## src/rtl/alu_seq_if.sv

```systemverilog
// Operand/result bundle between the CCU register-file read ports, alu_seq and write-back.
interface alu_seq_if #(
  parameter int WIDTH = 8
);
  logic             in_valid;
  logic             in_ready;
  logic [WIDTH-1:0] a;
  logic [WIDTH-1:0] b;
  logic [3:0]       n;
  logic             out_valid;
  logic [WIDTH-1:0] r;
  logic [3:0]       cc;
  logic             write_en;
  logic             err;

  modport master (
    output in_valid, a, b, n,
    input  in_ready, out_valid, r, cc, write_en, err
  );

  modport slave (
    input  in_valid, a, b, n,
    output in_ready, out_valid, r, cc, write_en, err
  );
endinterface

```

## src/rtl/alu_seq.sv

```systemverilog
// Registered CCU ALU: single-cycle ops plus iterative shift-add multiply and restoring divide.
module alu_seq #(
  parameter  int WIDTH = 8,
  localparam int CNT_W = $clog2(WIDTH + 1)
) (
  input  logic     clk,
  input  logic     rst_n,
  alu_seq_if.slave bus
);
  typedef enum logic {IDLE = 1'b0, BUSY = 1'b1} state_t;

  localparam logic [CNT_W-1:0] CNT_INIT = CNT_W'(WIDTH);
  localparam logic [CNT_W-1:0] CNT_ONE  = {{(CNT_W-1){1'b0}}, 1'b1};
  localparam logic [WIDTH-1:0] ZERO     = {WIDTH{1'b0}};

  state_t           state_r, state_s;
  logic [CNT_W-1:0] cnt_r;
  logic             is_div_r;
  logic [WIDTH-1:0] p_r, q_r, s_r;
  logic [WIDTH-1:0] r_r;
  logic [3:0]       cc_r;
  logic             err_r, out_valid_r, write_en_r;

  logic             in_ready_s, accept_s, iter_op_s;
  logic [WIDTH-1:0] single_r_s;
  logic [3:0]       single_cc_s;
  logic             single_err_s;
  logic [WIDTH:0]   div_sh_s, div_diff_s;
  logic [WIDTH-1:0] iter_p_s, iter_q_s, iter_s_s, fin_r_s;
  logic [3:0]       fin_cc_s;
  logic             div0_s;

  assign accept_s  = bus.in_valid && in_ready_s;
  assign iter_op_s = (bus.n == 4'd8) || (bus.n == 4'd9);

  // State register
  always_ff @(posedge clk or negedge rst_n) begin
    if (!rst_n) state_r <= IDLE;
    else        state_r <= state_s;
  end

  // Next-state logic
  always_comb begin
    state_s = state_r;
    case (state_r)
      IDLE:    if (accept_s && iter_op_s) state_s = BUSY; else state_s = IDLE;
      BUSY:    if (cnt_r == CNT_ONE) state_s = IDLE; else state_s = BUSY;
      default: state_s = IDLE;
    endcase
  end

  // FSM outputs: readiness depends on state only
  always_comb begin
    in_ready_s = 1'b0;
    case (state_r)
      IDLE:    in_ready_s = 1'b1;
      BUSY:    in_ready_s = 1'b0;
      default: in_ready_s = 1'b0;
    endcase
  end

  // Single-cycle result and condition code; max/min flag which operand won in cc[3:2]
  always_comb begin
    single_r_s   = ZERO;
    single_cc_s  = 4'b0000;
    single_err_s = 1'b0;
    case (bus.n)
      4'd0: begin single_r_s = bus.a + bus.b;                   single_cc_s[0] = 1'b1; end
      4'd1: begin single_r_s = bus.a - bus.b;                   single_cc_s[0] = 1'b1; end
      4'd2: begin single_r_s = {bus.a[WIDTH-2:0], 1'b0};        single_cc_s[0] = 1'b1; end
      4'd3: begin single_r_s = {1'b0, bus.a[WIDTH-1:1]};        single_cc_s[0] = 1'b1; end
      4'd4: single_r_s = bus.a;
      4'd5: single_r_s = bus.b;
      4'd6: begin
        if (bus.a >= bus.b) begin single_r_s = bus.a; single_cc_s[2] = 1'b1; end
        else                begin single_r_s = bus.b; single_cc_s[3] = 1'b1; end
      end
      4'd7: begin
        if (bus.a < bus.b) begin single_r_s = bus.a; single_cc_s[3] = 1'b1; end
        else               begin single_r_s = bus.b; single_cc_s[2] = 1'b1; end
      end
      4'd8, 4'd9: single_r_s = ZERO;
      default: single_err_s = 1'b1;
    endcase
    single_cc_s[1] = single_cc_s[0] && (single_r_s == ZERO);
  end

  // One iteration: mul uses p=acc, q=multiplier, s=multiplicand; div uses p=rem, q=quotient, s=divisor
  always_comb begin
    div_sh_s   = {p_r, q_r[WIDTH-1]};
    div_diff_s = div_sh_s - {1'b0, s_r};
    iter_p_s   = p_r;
    iter_q_s   = q_r;
    iter_s_s   = s_r;
    if (is_div_r) begin
      if (!div_diff_s[WIDTH]) begin
        iter_p_s = div_diff_s[WIDTH-1:0];
        iter_q_s = {q_r[WIDTH-2:0], 1'b1};
      end else begin
        iter_p_s = div_sh_s[WIDTH-1:0];
        iter_q_s = {q_r[WIDTH-2:0], 1'b0};
      end
    end else begin
      iter_p_s = p_r + (q_r[0] ? s_r : ZERO);
      iter_q_s = {1'b0, q_r[WIDTH-1:1]};
      iter_s_s = {s_r[WIDTH-2:0], 1'b0};
    end
    // A zero divisor never borrows, so the quotient naturally saturates to all ones
    fin_r_s  = is_div_r ? iter_q_s : iter_p_s;
    div0_s   = is_div_r && (s_r == ZERO);
    fin_cc_s = {2'b00, !div0_s && (fin_r_s == ZERO), 1'b1};
  end

  // Operand capture, iteration registers and registered results
  always_ff @(posedge clk or negedge rst_n) begin
    if (!rst_n) begin
      cnt_r       <= {CNT_W{1'b0}};
      is_div_r    <= 1'b0;
      p_r         <= ZERO;
      q_r         <= ZERO;
      s_r         <= ZERO;
      r_r         <= ZERO;
      cc_r        <= 4'b0000;
      err_r       <= 1'b0;
      out_valid_r <= 1'b0;
      write_en_r  <= 1'b0;
    end else begin
      out_valid_r <= 1'b0;
      write_en_r  <= 1'b0;
      if (state_r == IDLE) begin
        if (accept_s) begin
          if (iter_op_s) begin
            is_div_r <= bus.n[0];
            cnt_r    <= CNT_INIT;
            p_r      <= ZERO;
            q_r      <= bus.n[0] ? bus.a : bus.b;
            s_r      <= bus.n[0] ? bus.b : bus.a;
          end else begin
            r_r         <= single_r_s;
            cc_r        <= single_cc_s;
            err_r       <= single_err_s;
            out_valid_r <= 1'b1;
            write_en_r  <= !single_err_s;
          end
        end
      end else begin
        p_r   <= iter_p_s;
        q_r   <= iter_q_s;
        s_r   <= iter_s_s;
        cnt_r <= cnt_r - CNT_ONE;
        if (cnt_r == CNT_ONE) begin
          r_r         <= fin_r_s;
          cc_r        <= fin_cc_s;
          err_r       <= div0_s;
          out_valid_r <= 1'b1;
          write_en_r  <= !div0_s;
        end
      end
    end
  end

  assign bus.in_ready  = in_ready_s;
  assign bus.out_valid = out_valid_r;
  assign bus.r         = r_r;
  assign bus.cc        = cc_r;
  assign bus.err       = err_r;
  assign bus.write_en  = write_en_r;
endmodule

```

## src/flat_wrapper.sv

```systemverilog
// flat-port wrapper written by rule: the top's interface ports become plain ports
module alu_seq_flat 
#(
  parameter  int WIDTH = 8,
  localparam int CNT_W = $clog2(WIDTH + 1)
)
  (clk, rst_n, bus_in_valid, bus_a, bus_b, bus_n, bus_in_ready, bus_out_valid, bus_r, bus_cc, bus_write_en, bus_err);
  alu_seq_if #(.WIDTH(WIDTH)) bus_i ();
  input  logic clk;
  input  logic rst_n;
  input wire logic [$bits(bus_i.in_valid)-1:0] bus_in_valid;
  input wire logic [$bits(bus_i.a)-1:0] bus_a;
  input wire logic [$bits(bus_i.b)-1:0] bus_b;
  input wire logic [$bits(bus_i.n)-1:0] bus_n;
  output wire logic [$bits(bus_i.in_ready)-1:0] bus_in_ready;
  output wire logic [$bits(bus_i.out_valid)-1:0] bus_out_valid;
  output wire logic [$bits(bus_i.r)-1:0] bus_r;
  output wire logic [$bits(bus_i.cc)-1:0] bus_cc;
  output wire logic [$bits(bus_i.write_en)-1:0] bus_write_en;
  output wire logic [$bits(bus_i.err)-1:0] bus_err;
  assign bus_i.in_valid = bus_in_valid;
  assign bus_i.a = bus_a;
  assign bus_i.b = bus_b;
  assign bus_i.n = bus_n;
  assign bus_in_ready = bus_i.in_ready;
  assign bus_out_valid = bus_i.out_valid;
  assign bus_r = bus_i.r;
  assign bus_cc = bus_i.cc;
  assign bus_write_en = bus_i.write_en;
  assign bus_err = bus_i.err;
  alu_seq #(.WIDTH(WIDTH)) u_core (.clk(clk), .rst_n(rst_n), .bus(bus_i));
endmodule
```

## config.mk

```make
export PLATFORM = asap7
export DESIGN_NAME = alu_seq_flat
export DESIGN_NICKNAME = d
export VERILOG_FILES = /design/src/rtl/alu_seq_if.sv /design/src/rtl/alu_seq.sv /design/src/flat_wrapper.sv
export SDC_FILE = /design/constraint.sdc
export NUM_CORES = 1
export LEC_CHECK = 0
export ABC_AREA = 0
export BUFFER_PORTS_ARGS = -buffer_cell BUFx2_ASAP7_75t_R
export CORE_ASPECT_RATIO = 0.8
export CORE_MARGIN = 1.5
export CORE_UTILIZATION = 52
export CORNER = BC
export DETAILED_ROUTE_END_ITERATION = 16
export PLACE_DENSITY = 0.72
export SYNTH_ARGS = -nofsm -noshare
export SYNTH_HDL_FRONTEND = slang
export SYNTH_SLANG_ARGS = --single-unit
```

## constraint.sdc

```tcl
# times in ps, capacitances in fF
create_clock -name clk -period 500 [get_ports clk]
set_input_delay 100 -clock clk [delete_from_list [all_inputs] [get_ports clk]]
set_output_delay 100 -clock clk [all_outputs]
set_load 1 [all_outputs]
```

Word-level counts from Yosys, hierarchy flattened
Index checks and enable logic that the tools add are counted.
Word-level totals
  flip-flop bits (word level): 45
  input port bits: 23
  output and inout bits: 16
  logic and storage cells: 106
Cells by class
  add/sub/neg operators: 5
  order comparisons: 2
  eq/ne operators: 13
  multiplexer cells: 55
  bitwise gates (word level): 1
  reductions and logical operators: 19
Operators with widths (number)
  8-bit 2-to-1 mux: 23
  8-bit one-hot mux with 8 select lines: 1
  4-bit 2-to-1 mux: 7
  8-bit zero test: 3
  1-bit 2-to-1 mux: 21
  8-bit adder: 2
  4-bit by 3-bit == test with 1-bit output (second input constant): 4
  10-bit OR reduction: 1
  3-bit AND reduction: 3
  9-bit by 8-bit subtractor with 9-bit output: 1
  4-bit by 1-bit == test with 1-bit output (second input constant): 2
  4-bit by 2-bit == test with 1-bit output (second input constant): 2
  4-bit == test (second input constant): 2
  8-bit >= comparator: 1
  8-bit < comparator: 1
  8-bit subtractor: 1
  1-bit logical AND: 5
  4-bit zero test: 1
  2-bit inequality test (second input constant): 2
  1-bit one-hot mux with 2 select lines: 2
  2-bit one-hot mux with 2 select lines: 1
  2-bit nonzero test: 2
  4-bit OR reduction: 1
  4-bit by 1-bit subtractor with 4-bit output (second input constant): 1
  5 further kinds: 5

Longest topological paths before layout
Gate-level depths: netlist of the first run.
  depth after elaboration: 8
  gate-level depth with buffers: 18
  gate-level depth less buffers: 16

Least setup slack after synthesis of the first run
No wires, ideal clock.
  path type: register to register
  from: register u_core.q_r[0]
  to: register u_core.cc_r[1] (netlist: u_core.bus.cc[1])
  setup time: 14.6 ps
  data arrival time: 387.8 ps
  required time: 485.4 ps
  setup slack: 97.6 ps
  cell stages (with the launch flop): 17
  buffers on the path: 2
  period minus slack after synthesis: 402.4 ps
  cell sequence: DFFASRHQNx1 > BUFx2 > OR3x1 > BUFx2 > OR3x1 > OA211x2 > FAx1 > INVx1 > FAx1 > XNOR2x2 > XNOR2x2 > NAND2x1 > OAI21x1 > OR4x1 > OR5x1 > OAI21x1 > AO21x2
Between the ends
  cells in the longest elaborated chain, start to end: 8
  elaborated cells between the ends (all ways): 9
  those cells by class: 1 x add/sub; 6 x mux; 2 x reduce/logical
Ends and longest elaborated chain
  start, declared: RTL line alu_seq.sv:19  | logic [WIDTH-1:0] p_r, q_r, s_r;
  start signal, assigned: RTL line alu_seq.sv:136  | q_r <= bus.n[0] ? bus.a : bus.b;
  start signal, assigned: RTL line alu_seq.sv:148  | q_r <= iter_q_s;
  8-bit 2-to-1 mux: RTL line alu_seq.sv:104  | iter_p_s = p_r + (q_r[0] ? s_r : ZERO);
  8-bit adder: RTL line alu_seq.sv:104
  8-bit 2-to-1 mux: RTL line alu_seq.sv:95  | if (is_div_r) begin
  8-bit 2-to-1 mux (*): RTL line alu_seq.sv:109  | fin_r_s = is_div_r ? iter_q_s : iter_p_s;
  8-bit zero test (*): RTL line alu_seq.sv:111  | fin_cc_s = {2'b00, !div0_s && (fin_r_s == ZERO), 1'b1};
  1-bit logical AND (*): RTL line alu_seq.sv:111
  4-bit 2-to-1 mux (*): RTL line alu_seq.sv:151  | if (cnt_r == CNT_ONE) begin
  4-bit 2-to-1 mux (*): RTL line alu_seq.sv:130  | if (state_r == IDLE) begin
  end signal, assigned: RTL line alu_seq.sv:140  | cc_r <= single_cc_s;
  end signal, assigned: RTL line alu_seq.sv:153  | cc_r <= fin_cc_s;
  end, declared: RTL line alu_seq.sv:21  | logic [3:0] cc_r;
Mark *: on every way between the ends. The rest lies on a longest branch, timed or not. The select of a mux whose other input is x is not followed.
A chain may end at the register's enable or synchronous reset.

Final worst setup path of the first run
  from: register u_core.s_r[0]
  to: register u_core.cc_r[1] (netlist: u_core.bus.cc[1])
Between the ends
  cells in the longest elaborated chain, start to end: 8
  elaborated cells between the ends (all ways): 15
  those cells by class: 2 x add/sub; 8 x mux; 5 x reduce/logical
Ends and longest elaborated chain
  start, declared: RTL line alu_seq.sv:19
  start signal, assigned: RTL line alu_seq.sv:137  | s_r <= bus.n[0] ? bus.b : bus.a;
  start signal, assigned: RTL line alu_seq.sv:149  | s_r <= iter_s_s;
  9-bit by 8-bit subtractor with 9-bit output / 8-bit 2-to-1 mux (equally long branches): RTL line alu_seq.sv:91, alu_seq.sv:104
  8-bit 2-to-1 mux, or another cell as far along: RTL line alu_seq.sv:96  | if (!div_diff_s[WIDTH]) begin
  8-bit 2-to-1 mux: RTL line alu_seq.sv:95
  8-bit 2-to-1 mux: RTL line alu_seq.sv:109
  8-bit zero test: RTL line alu_seq.sv:111
  1-bit logical AND (*): RTL line alu_seq.sv:111
  4-bit 2-to-1 mux (*): RTL line alu_seq.sv:151
  4-bit 2-to-1 mux (*): RTL line alu_seq.sv:130
Marks and branches as above.

==> Flow_metrics.wiki, run 1 <==
{| class="wikitable"
! Metric !! Value
|-
| CORE AREA || 126 um2
|-
| Clock group share of total power || between 7 and 8%
|-
| Combinational cell fraction of total power || 66.1%
|-
| Crit Path Category || register to register
|-
| Post-CTS repair timing setup buffer count || 0
|-
| Clock skew || 3.09 ps
|-
| Clock slew at the register clock pins of the worst setup and hold paths || 21 ps
|-
| Sw Pwr || 0.520 mW
|-
| Classification of the worst-slack hold path || register to register
|-
| Number of placed I/O pins || 39
|-
| Most frequent cells in the layout || 70 x INVx1_ASAP7_75t_R, 65 x AO21x1_ASAP7_75t_R, 45 x DFFASRHQNx1_ASAP7_75t_R, 45 x TIEHIx1_ASAP7_75t_R, 41 x NAND2x1_ASAP7_75t_R
|-
| Max Cap Violations || 0
|-
| Number of nets in the final layout || between 600 and 700
|-
| Cell area after placement || around 70 um2
|-
| Clock buffer count from CTS || 5
|-
| Layout cell share with drive strength beyond 1 || between 30% and 40%
|-
| Max-slew headroom at the worst pin || between 50% and 60%
|-
| Die outline area || 205 um2
|-
| Insertion delay to the later sink of the worst-skew pair || 45 ps
|-
| Final global-route overflow total || 0
|-
| Depth of the CTS H-tree || 2
|-
| Vertical die dimension || 13.1 um
|-
| Pre-Repair DR Iteration Count || 4
|-
| Number of diodes || 0
|-
| CTS tree || built
|-
| Run status || finished clean
|-
| Number of warnings issued by yosys || 1
|-
| Cell count after placement || 660
|-
| Min Tclk post-route || 401 ps
|-
| Length in cells of the worst reg-to-reg path || 14
|-
| Setup violation total in the final timing report || 0
|-
| Actual transition at the worst max-transition pin || 146 ps
|-
| Flops & latches, synth || between 40 and 50
|-
| Part of the total power dissipated in sequential elements || 26.1%
|-
| Netlist cell types || 44
|-
| Number of cells produced by synthesis || about 540
|-
| Max frequency || 2490 MHz
|-
| Die span in x || 15.6 um
|-
| Leakage power || around 39 nW
|-
| Type of element launching the critical path || register
|-
| Number of buffer cells added on primary ports || 38
|-
| Hold-critical path depth || 1
|-
| Share of the yosys chip area belonging to registers || about 26%
|-
| Wire length per cell || 2.22 um
|-
| Signed area change from the synthesized netlist to the final layout || 6.78%
|-
| Total number of clock tree sinks || 45
|-
| Max Transition Viols Final || 0
|-
| Wire length reported by the detailed router || between 1000 and 1500 um
|-
| Via count of the first global-routing pass || approximately 4,700
|-
| Peak ir drop on the vdd network || 0.00461 V
|-
| Switching share of power || 44.7%
|-
| Hold slack || 39.9 ps
|-
| Finished Cell Area || 71.0 um2
|-
| CP endpoint kind || register
|-
| Final Total Pwr || 1.16 mW
|-
| Post-DP HPWL || 1140 um
|-
| Total GRT Usage || between 8 and 9%
|-
| Data arrival time of the critical path || 435 ps
|-
| Critical path fanouts, max || 8
|-
| Mean number of vias per cell || 7.85
|-
| Remaining number of nets flagged by the antenna check after routing || 0
|-
| CP Data Required Time || 534 ps
|-
| Post-CTS Resized || 0
|-
| CTS max path bufs || 2
|-
| M4 wire len || between 200 and 250 um
|-
| M3 Routed Length || 678 um
|-
| Root buffer cell || BUFx4_ASAP7_75t_R
|-
| Starting DRT DRC Count || 173
|-
| Commonest non-fill, non-tap cell in the layout || INVx1_ASAP7_75t_R
|-
| Post-CTS Hold Buffers || 0
|-
| FP Rows || 37
|-
| Weighted congestion at the end of routability-driven global placement || 0.585
|-
| Int Pwr || 0.642 mW
|-
| Post-synth ARST share || 100%
|-
| M2 Wirelength || 574 um
|-
| Power per cell area || 16,400 mW/mm2
|-
| Fin crit share || about 80%
|-
| Pin count of the biggest net entering global routing || 46
|-
| Filler-free cell count of the finished design || 668
|-
| Most frequently used flop master after synthesis || DFFASRHQNx1_ASAP7_75t_R
|-
| RSZ-0062 raised after global routing || no
|-
| Total via count in the routed design || 5,242
|-
| Initial cell density of the core || 52.9%
|-
| Wire length of the first global-routing pass || 2360 um
|-
| DRC || 0
|-
| Average instance area after synthesis || 0.123 um2
|-
| Setup tns final || 0 ps
|-
| Final hold vios || 0
|-
| Synthesized cell area || between 60 and 70 um2
|}
## per-stage QoR
step / utilization (%) / worst slack (ps)
2_1_floorplan: - / 97.6
3_5_place_dp: 55.7 / 98.6
6_report: 56.5 / 99.0
5_1_grt: 56.5 / 85.5
3_3_place_gp: 55.7 / 103
4_1_cts: 56.5 / 101
## power groups by stage
stage	combinational [mW]	sequential [mW]	clock, mW
2_1_floorplan	0.728	0.268	0
3_3_place_gp	0.759	0.305	0
3_5_place_dp	0.766	0.306	0
4_1_cts	0.767	0.302	0.0916
5_1_grt	0.805	0.308	0.0959
6_report	0.768	0.303	0.0912
## cell type report
cell class	instances	area [um2]
clock inverters	2	0.204
flip-flops and latches	45	17.1
fillers	690	54.7
clock buffers	6	0.744
tie cells	45	1.97
well taps	74	2.16
repair buffers	43	3.21
multi-input cells	382	42.5
inverters	71	3.12
## Yosys cell counts, types with 15 or more instances
cell type                instances  area [um2]
INVx1_ASAP7_75t_R               70        3.06
NAND2x1_ASAP7_75t_R             41        3.59
AO21x1_ASAP7_75t_R              65        5.69
MAJx2_ASAP7_75t_R               17        2.23
OA21x2_ASAP7_75t_R              30        3.06
BUFx2_ASAP7_75t_R               34        2.48
AND2x2_ASAP7_75t_R              26        2.27
OAI21x1_ASAP7_75t_R             15        1.75
DFFASRHQNx1_ASAP7_75t_R         45        17.1
AND3x1_ASAP7_75t_R              21        1.84
NOR2x1_ASAP7_75t_R              23        2.01
XNOR2x2_ASAP7_75t_R             24        3.85
## per-layer routing
metal	vias up	share of wire, %	track usage [%]
M1	1912	-	-
M2	2895	39	22.5
M3	406	46	15.6
M4	29	14	2.71
M5	0	1.9	1.51
M6	0	0	0
M7	-	0	0
## cell families (layout without fill, tap and decap cells)
family	count (synthesis)	count (layout)	share of synthesized area [%]
AO/OA/AOI/OAI	183	183	31.6
buffers and inverters	114	122	10.3
other	1	45	0.0658
flip-flops	45	45	25.7
XOR/XNOR	27	27	6.53
AND/OR/NAND/NOR	146	146	19.8
adder cells (fa/ha/maj)	26	26	6.12
## critical path: stages (launching register included)
cell                     delay, ps
DFFASRHQNx1_ASAP7_75t_R         66
OR3x1_ASAP7_75t_R               37
OR3x1_ASAP7_75t_R               23
OA211x2_ASAP7_75t_R             29
FAx1_ASAP7_75t_R                16
INVx1_ASAP7_75t_R               19
FAx1_ASAP7_75t_R                33
XNOR2x2_ASAP7_75t_R             29
XNOR2x2_ASAP7_75t_R             25
NAND2x1_ASAP7_75t_R             11
OAI21x1_ASAP7_75t_R             14
OR4x1_ASAP7_75t_R               27
OR5x1_ASAP7_75t_R               36
OAI21x1_ASAP7_75t_R              7
AO21x2_ASAP7_75t_R              14
## registers in the layout (all words and copies together), names as in the netlist
name / count
u_core.bus.r: 8
u_core.p_r: 8
u_core.q_r: 8
u_core.s_r: 8
u_core.bus.cc: 4
u_core.cnt_r: 4
u_core.bus.err: 1
u_core.bus.out_valid: 1
u_core.bus.write_en: 1
u_core.is_div_r: 1
u_core.state_r: 1
## final timing paths
kind / start / end / slack [ps]
setup / recovery: u_core.s_r[0] / u_core.bus.cc[1] / 99
setup reg to reg: u_core.s_r[0] / u_core.bus.cc[1] / 99
hold / removal: u_core.bus.cc[0] / u_core.bus.cc[0] / 40
min in group asynchronous: rst_n / u_core.cnt_r[3] / 85
max in group asynchronous: rst_n / u_core.q_r[2] / 390
hold reg to reg: u_core.bus.cc[0] / u_core.bus.cc[0] / 40
(Power assumes the default switching activity.)
==> run 2, diff against run 1 <==
Clock period 500 ps to 410 ps, I/O delays scaled along.
==> run 2 against run 1 <==
Combinational power is 27% higher. Non-clock buffer count is 9 higher. Sequential power is 17% higher. Die area stayed put. First-iteration DRC count is 4.6% lower. Critical path type unchanged. Largest cell class unchanged. Highest routed layer unchanged.
==> Flow_metrics.wiki, run 2 (synthesis results as in run 1) <==
{| class="wikitable"
! Metric !! Value
|-
| Number of nets in the final layout || 634 (was 625)
|-
| CTS tree || built (unchanged)
|-
| Final global-route overflow total || 0 (unchanged)
|-
| Power per cell area || 20,100 mW/mm2 (was 16,400 mW/mm2)
|-
| Critical path fanouts, max || 4 (was 8)
|-
| DRC || 0 (unchanged)
|-
| Number of placed I/O pins || 39 (unchanged)
|-
| Actual transition at the worst max-transition pin || 152 ps (was 146 ps)
|-
| Post-DP HPWL || 1170 um (was 1140 um)
|-
| Total via count in the routed design || 5,278 (was 5,242)
|-
| Final WS setup || 25.9 ps (was 99.0 ps)
|-
| Classification of the worst-slack hold path || register to register (unchanged)
|-
| Type of element launching the critical path || register (unchanged)
|-
| Setup violation total in the final timing report || 0 (unchanged)
|-
| Clock skew || 3.93 ps (was 3.09 ps)
|-
| Pre-Repair DR Iteration Count || 4 (unchanged)
|-
| Final hold vios || 0 (unchanged)
|-
| Post-CTS Resized || 0 (unchanged)
|-
| Slack of the worst reg-to-reg path || 26 ps (was 99 ps)
|-
| Commonest non-fill, non-tap cell in the layout || INVx1_ASAP7_75t_R (unchanged)
|-
| Number of diodes || 0 (unchanged)
|-
| Post-CTS repair timing setup buffer count || 0 (unchanged)
|-
| Master of the slowest instance on the critical path || DFFASRHQNx1_ASAP7_75t_R (unchanged)
|-
| CP endpoint kind || register (unchanged)
|-
| Total number of clock tree sinks || 45 (unchanged)
|-
| FP Rows || 37 (unchanged)
|-
| CTS max path bufs || 2 (unchanged)
|-
| Critical Path, Cell by Cell || OR3x1, OR3x1, OA211x2, FAx1, INVx1, FAx1, XNOR2x2, XNOR2x2, NAND2x1, OAI21x1, OR4x1, OR5x1, OAI21x1, AO21x2 (unchanged)
|-
| Worst setup timing slack at the placement stage || 30.7 ps (was 98.6 ps)
|-
| Filler cells || 689 (was 690)
|-
| Number of buffer cells added on primary ports || 38 (unchanged)
|-
| Final core utilization || 57.1% (was 56.5%)
|-
| Leakage power || 39.5 nW (was 38.7 nW)
|-
| Total GRT Usage || 8.67% (was 8.65%)
|-
| RSZ-0062 raised after global routing || no (unchanged)
|-
| Via count of the first global-routing pass || 4,726 (was 4,677)
|-
| Cell area after placement || 70.8 um2 (was 70.1 um2)
|-
| Root buffer cell || BUFx4_ASAP7_75t_R (unchanged)
|-
| Post-CTS Hold Buffers || 0 (unchanged)
|-
| Depth of the CTS H-tree || 2 (unchanged)
|-
| Starting DRT DRC Count || 165 (was 173)
|-
| Layout cell share with drive strength beyond 1 || 32.3% (was 31.3%)
|-
| Insertion delay to the later sink of the worst-skew pair || 45 ps (about the same)
|-
| Signed area change from the synthesized netlist to the final layout || 7.94% (was 6.78%)
|-
| Setup tns final || 0 ps (unchanged)
|-
| Weighted congestion at the end of routability-driven global placement || 0.595 (was 0.585)
|-
| Area of the multi-input gates || 42.5 um2 (unchanged)
|-
| Mean number of vias per cell || 7.80 (was 7.85)
|-
| Die outline area || 205 um2 (unchanged)
|-
| Fin crit share || 93.7% (was 80.2%)
|-
| Max frequency || 2600 MHz (was 2490 MHz)
|-
| CORE AREA || 126 um2 (unchanged)
|-
| Sequential standard cell area || 17.1 um2 (unchanged)
|-
| Data arrival time of the critical path || 416 ps (was 435 ps)
|-
| Max-slew headroom at the worst pin || 52.6% (was 54.3%)
|-
| Max Cap Violations || 0 (unchanged)
|-
| Pin count of the biggest net entering global routing || 46 (unchanged)
|-
| Min Tclk post-route || 384 ps (was 401 ps)
|-
| Clock slew at the register clock pins of the worst setup and hold paths || 22 ps (was 21 ps)
|-
| Initial cell density of the core || 52.9% (unchanged)
|-
| Vertical die dimension || 13.1 um (unchanged)
|-
| Slowest Stage Delay on Critical Path || 51 ps (was 66 ps)
|-
| Wire length of the first global-routing pass || 2370 um (was 2360 um)
|-
| Peak ir drop on the vdd network || 0.00513 V (was 0.00461 V)
|-
| Most frequent cells in the layout || 70 x INVx1_ASAP7_75t_R, 65 x AO21x1_ASAP7_75t_R, 45 x DFFASRHQNx1_ASAP7_75t_R, 45 x TIEHIx1_ASAP7_75t_R, 41 x NAND2x1_ASAP7_75t_R (unchanged)
|-
| Remaining number of nets flagged by the antenna check after routing || 0 (unchanged)
|-
| Die span in x || 15.6 um (unchanged)
|-
| Finished Cell Area || 71.8 um2 (was 71.0 um2)
|-
| Run status || finished clean (unchanged)
|-
| Max Transition Viols Final || 0 (unchanged)
|-
| Crit Path Category || register to register (unchanged)
|-
| Wire length reported by the detailed router || 1490 um (about the same)
|-
| Clock buffer count from CTS || 5 (unchanged)
|-
| Wire length per cell || 2.20 um (was 2.22 um)
|-
| CP Data Required Time || 442 ps (was 534 ps)
|}
[run 2: cell type report]
type	instances	area share [%]
clock inverters	2	0.264
flip-flops and latches	45	23.8
clock buffers	6	1.04
repair buffers	52	5.57
well taps	74	3.01
inverters	71	4.35
tie cells	45	2.74
multi-input cells	382	59.3
[run 2: power breakdown]
group          switching (mW)  internal, mW  leakage, nW
combinational           0.479         0.497         33.7
clock                  0.0599        0.0494        0.756
sequential             0.0990         0.256         5.03
[run 2: routing by layer]
| layer | wire length, um | track usage, % |
|---|---|---|
| M2 | 572 | 22.6 |
| M3 | 686 | 16.0 |
| M5 | 22 | 1.21 |
| M4 | 209 | 2.52 |
| M6 | 0 | 0 |
| M7 | 0 | 0 |
[run 2: worst max-delay path: cells and delay by family, from the launching register on]
| kind | cells | cell delay [ps] |
|---|---|---|
| and+or+nand+nor | 5 | 132 |
| AOI/OAI and AO/OA | 4 | 66 |
| xor gates and xnor gates | 2 | 54 |
| DFF | 1 | 51 |
| adders and majority gates | 2 | 49 |
| buffers and inverters | 1 | 19 |
[run 2: stage by stage]
stage	power, mW	hold slack [ps]	cells
2_1_floorplan	1.21	37.3	586
3_3_place_gp	1.32	38.5	669
3_5_place_dp	1.33	38.9	669
4_1_cts	1.44	38.9	677
5_1_grt	1.50	40.5	677
6_report	1.44	39.3	677
[run 2: path summary, 6_finish.rpt]
kind / from / endpoint / depth (start not counted)
min: u_core.bus.cc[0] / u_core.bus.cc[0] / 1
max reg2reg: u_core.q_r[0] / u_core.bus.cc[1] / 14
max: u_core.q_r[0] / u_core.bus.cc[1] / 14
min reg2reg: u_core.bus.cc[0] / u_core.bus.cc[0] / 1
max in group asynchronous: rst_n / u_core.s_r[0] / 1
min in group asynchronous: rst_n / u_core.cnt_r[2] / 1
==> run 3, diff against run 2 <==
Settings changed: CTS_BUF_LIST from default to BUFx4_ASAP7_75t_R BUFx8_ASAP7_75t_R.
==> run 3 against run 2 <==
Maximum frequency is essentially flat. Combinational power is essentially flat. Wire length grew 0.34%. Critical endpoint unchanged. Largest power group unchanged.
==> Flow_metrics.wiki, run 3 (synthesis results as in run 1) <==
{| class="wikitable"
! Metric !! Value
|-
| Vertical die dimension || 13.1 um (unchanged)
|-
| CP endpoint kind || register (unchanged)
|-
| Final core utilization || 57.0% (was 57.1%)
|-
| Worst setup timing slack at the placement stage || 30.7 ps (unchanged)
|-
| Pin count of the biggest net entering global routing || 46 (unchanged)
|-
| Total via count in the routed design || 5,303 (was 5,278)
|-
| Wire length per cell || 2.21 um (was 2.20 um)
|-
| RSZ-0062 raised after global routing || no (unchanged)
|-
| Slack of the worst reg-to-reg path || 26 ps (about the same)
|-
| Total GRT Usage || 8.67% (about the same)
|-
| Master of the slowest instance on the critical path || DFFASRHQNx1_ASAP7_75t_R (unchanged)
|-
| Actual transition at the worst max-transition pin || 151 ps (was 152 ps)
|-
| Max frequency || 2600 MHz (about the same)
|-
| Data arrival time of the critical path || 416 ps (about the same)
|-
| Signed area change from the synthesized netlist to the final layout || 7.67% (was 7.94%)
|-
| Max Cap Violations || 0 (unchanged)
|-
| Weighted congestion at the end of routability-driven global placement || 0.595 (unchanged)
|-
| Mean number of vias per cell || 7.83 (was 7.80)
|-
| Remaining number of nets flagged by the antenna check after routing || 0 (unchanged)
|-
| Type of element launching the critical path || register (unchanged)
|-
| Insertion delay to the later sink of the worst-skew pair || 45 ps (about the same)
|-
| Setup violation total in the final timing report || 0 (unchanged)
|-
| Area of the multi-input gates || 42.5 um2 (unchanged)
|-
| Max-slew headroom at the worst pin || 52.8% (was 52.6%)
|-
| Post-DP HPWL || 1170 um (unchanged)
|-
| Classification of the worst-slack hold path || register to register (unchanged)
|-
| DRC || 0 (unchanged)
|-
| M4 wire len || 214 um (was 209 um)
|-
| Total number of clock tree sinks || 45 (unchanged)
|-
| Critical Path, Cell by Cell || OR3x1, OR3x1, OA211x2, FAx1, INVx1, FAx1, XNOR2x2, XNOR2x2, NAND2x1, OAI21x1, OR4x1, OR5x1, OAI21x1, AO21x2 (unchanged)
|-
| Finished Cell Area || 71.6 um2 (was 71.8 um2)
|-
| Critical path fanouts, max || 4 (unchanged)
|-
| Fin crit share || 93.7% (about the same)
|-
| Final global-route overflow total || 0 (unchanged)
|-
| Die span in x || 15.6 um (unchanged)
|-
| FP Rows || 37 (unchanged)
|-
| Final WS setup || 25.7 ps (was 25.9 ps)
|-
| Final Total Pwr || 1.43 mW (was 1.44 mW)
|-
| Layout cell share with drive strength beyond 1 || 32.3% (unchanged)
|-
| Clock buffer count from CTS || 5 (unchanged)
|-
| Post-CTS repair timing setup buffer count || 0 (unchanged)
|-
| Commonest non-fill, non-tap cell in the layout || INVx1_ASAP7_75t_R (unchanged)
|-
| Number of nets in the final layout || 634 (unchanged)
|-
| Length in cells of the worst reg-to-reg path || 14 (unchanged)
|-
| Via count of the first global-routing pass || 4,729 (was 4,726)
|-
| Wire length of the first global-routing pass || 2370 um (about the same)
|-
| Crit Path Category || register to register (unchanged)
|-
| Number of diodes || 0 (unchanged)
|-
| Final hold vios || 0 (unchanged)
|-
| Power per cell area || 19,900 mW/mm2 (was 20,100 mW/mm2)
|-
| Largest delay contributor family on the critical path || simple AND/OR/NAND/NOR gates (unchanged)
|-
| Hold slack || 39.2 ps (was 39.3 ps)
|-
| Endpoint of the worst register-to-register path || u_core.bus.cc[1] (unchanged)
|-
| M2 Wirelength || 568 um (was 572 um)
|-
| Slowest Stage Delay on Critical Path || 51 ps (about the same)
|-
| Leakage power || 39.3 nW (was 39.5 nW)
|-
| Min Tclk post-route || 384 ps (about the same)
|-
| Starting DRT DRC Count || 137 (was 165)
|-
| CORE AREA || 126 um2 (unchanged)
|-
| Launch instance of the worst min-delay path || u_core.bus.cc[0] (unchanged)
|-
| Wire length reported by the detailed router || 1500 um (was 1490 um)
|-
| Peak ir drop on the vdd network || 0.00514 V (was 0.00513 V)
|-
| CTS max path bufs || 2 (unchanged)
|-
| M3 Routed Length || 691 um (was 686 um)
|-
| Number of buffer cells added on primary ports || 38 (unchanged)
|-
| Root buffer cell || BUFx4_ASAP7_75t_R (unchanged)
|-
| Clock skew || 3.94 ps (was 3.93 ps)
|-
| Clock slew at the register clock pins of the worst setup and hold paths || 23 ps (was 22 ps)
|-
| Depth of the CTS H-tree || 2 (unchanged)
|-
| Number of placed I/O pins || 39 (unchanged)
|-
| Setup tns final || 0 ps (unchanged)
|-
| CTS tree || built (unchanged)
|-
| Run status || finished clean (unchanged)
|-
| Cell count after placement || 669 (unchanged)
|-
| Die outline area || 205 um2 (unchanged)
|-
| Buffers & Inverters on Critical Path || 1 (unchanged)
|-
| Post-CTS Hold Buffers || 0 (unchanged)
|-
| Critical R2R Launch || u_core.q_r[0] (unchanged)
|-
| Most frequent cells in the layout || 70 x INVx1_ASAP7_75t_R, 65 x AO21x1_ASAP7_75t_R, 45 x DFFASRHQNx1_ASAP7_75t_R, 45 x TIEHIx1_ASAP7_75t_R, 41 x NAND2x1_ASAP7_75t_R (unchanged)
|-
| Filler-free cell count of the finished design || 677 (unchanged)
|-
| Destination of the worst hold path || u_core.bus.cc[0] (unchanged)
|-
| Hold-critical path depth || 1 (unchanged)
|-
| Pre-Repair DR Iteration Count || 4 (unchanged)
|-
| Post-CTS Resized || 0 (unchanged)
|-
| Initial cell density of the core || 52.9% (unchanged)
|-
| CP Data Required Time || 442 ps (about the same)
|-
| Sequential standard cell area || 17.1 um2 (unchanged)
|-
| Filler cells || 691 (was 689)
|-
| Max Transition Viols Final || 0 (unchanged)
|-
| Cell area after placement || 70.8 um2 (unchanged)
|}
run 3: changes by cell type in the layout (fill, tap and decap cells not counted), sizes merged:
cell / previous run / this run
INV: 73 / 74
BUF: 58 / 57
run 3: layout make-up:
| class | instances | share of cell area (%) |
|---|---|---|
| Multi-Input combinational cell | 382 | 59.4 |
| Sequential cell | 45 | 23.8 |
| Timing Repair Buffer | 52 | 5.58 |
| Inverter | 71 | 4.36 |
| Tap cell | 74 | 3.01 |
| Tie cell | 45 | 2.75 |
| Clock buffer | 5 | 0.713 |
| Clock inverter | 3 | 0.346 |
run 3: metal layers:
| layer | share of wire, % | track usage (%) | up-vias |
|---|---|---|---|
| M1 | - | - | 1933 |
| M2 | 38 | 22.6 | 2931 |
| M3 | 46 | 16.0 | 413 |
| M4 | 14 | 2.52 | 26 |
| M5 | 1.5 | 1.21 | 0 |
| M6 | 0 | 0 | 0 |
| M7 | 0 | 0 | - |
run 3: worst max-delay path by stage:
stage / startpoint / endpoint / slack [ps] / depth (start not counted)
detailed placement: u_core.q_r[0] / u_core.bus.cc[1] / 31 / 14
global route: u_core.q_r[0] / u_core.bus.cc[1] / 16 / 14
floorplan: u_core.q_r[0] / u_core.bus.cc[1] / 8 / 16
CTS: u_core.q_r[0] / u_core.bus.cc[1] / 28 / 14
finish: u_core.q_r[0] / u_core.bus.cc[1] / 26 / 14
global placement: u_core.q_r[0] / u_core.bus.cc[1] / 36 / 14
run 3: report_power, final:
group	internal, mW	switching [mW]
sequential	0.256	0.0988
combinational	0.497	0.480
clock	0.0338	0.0601
total	0.787	0.639
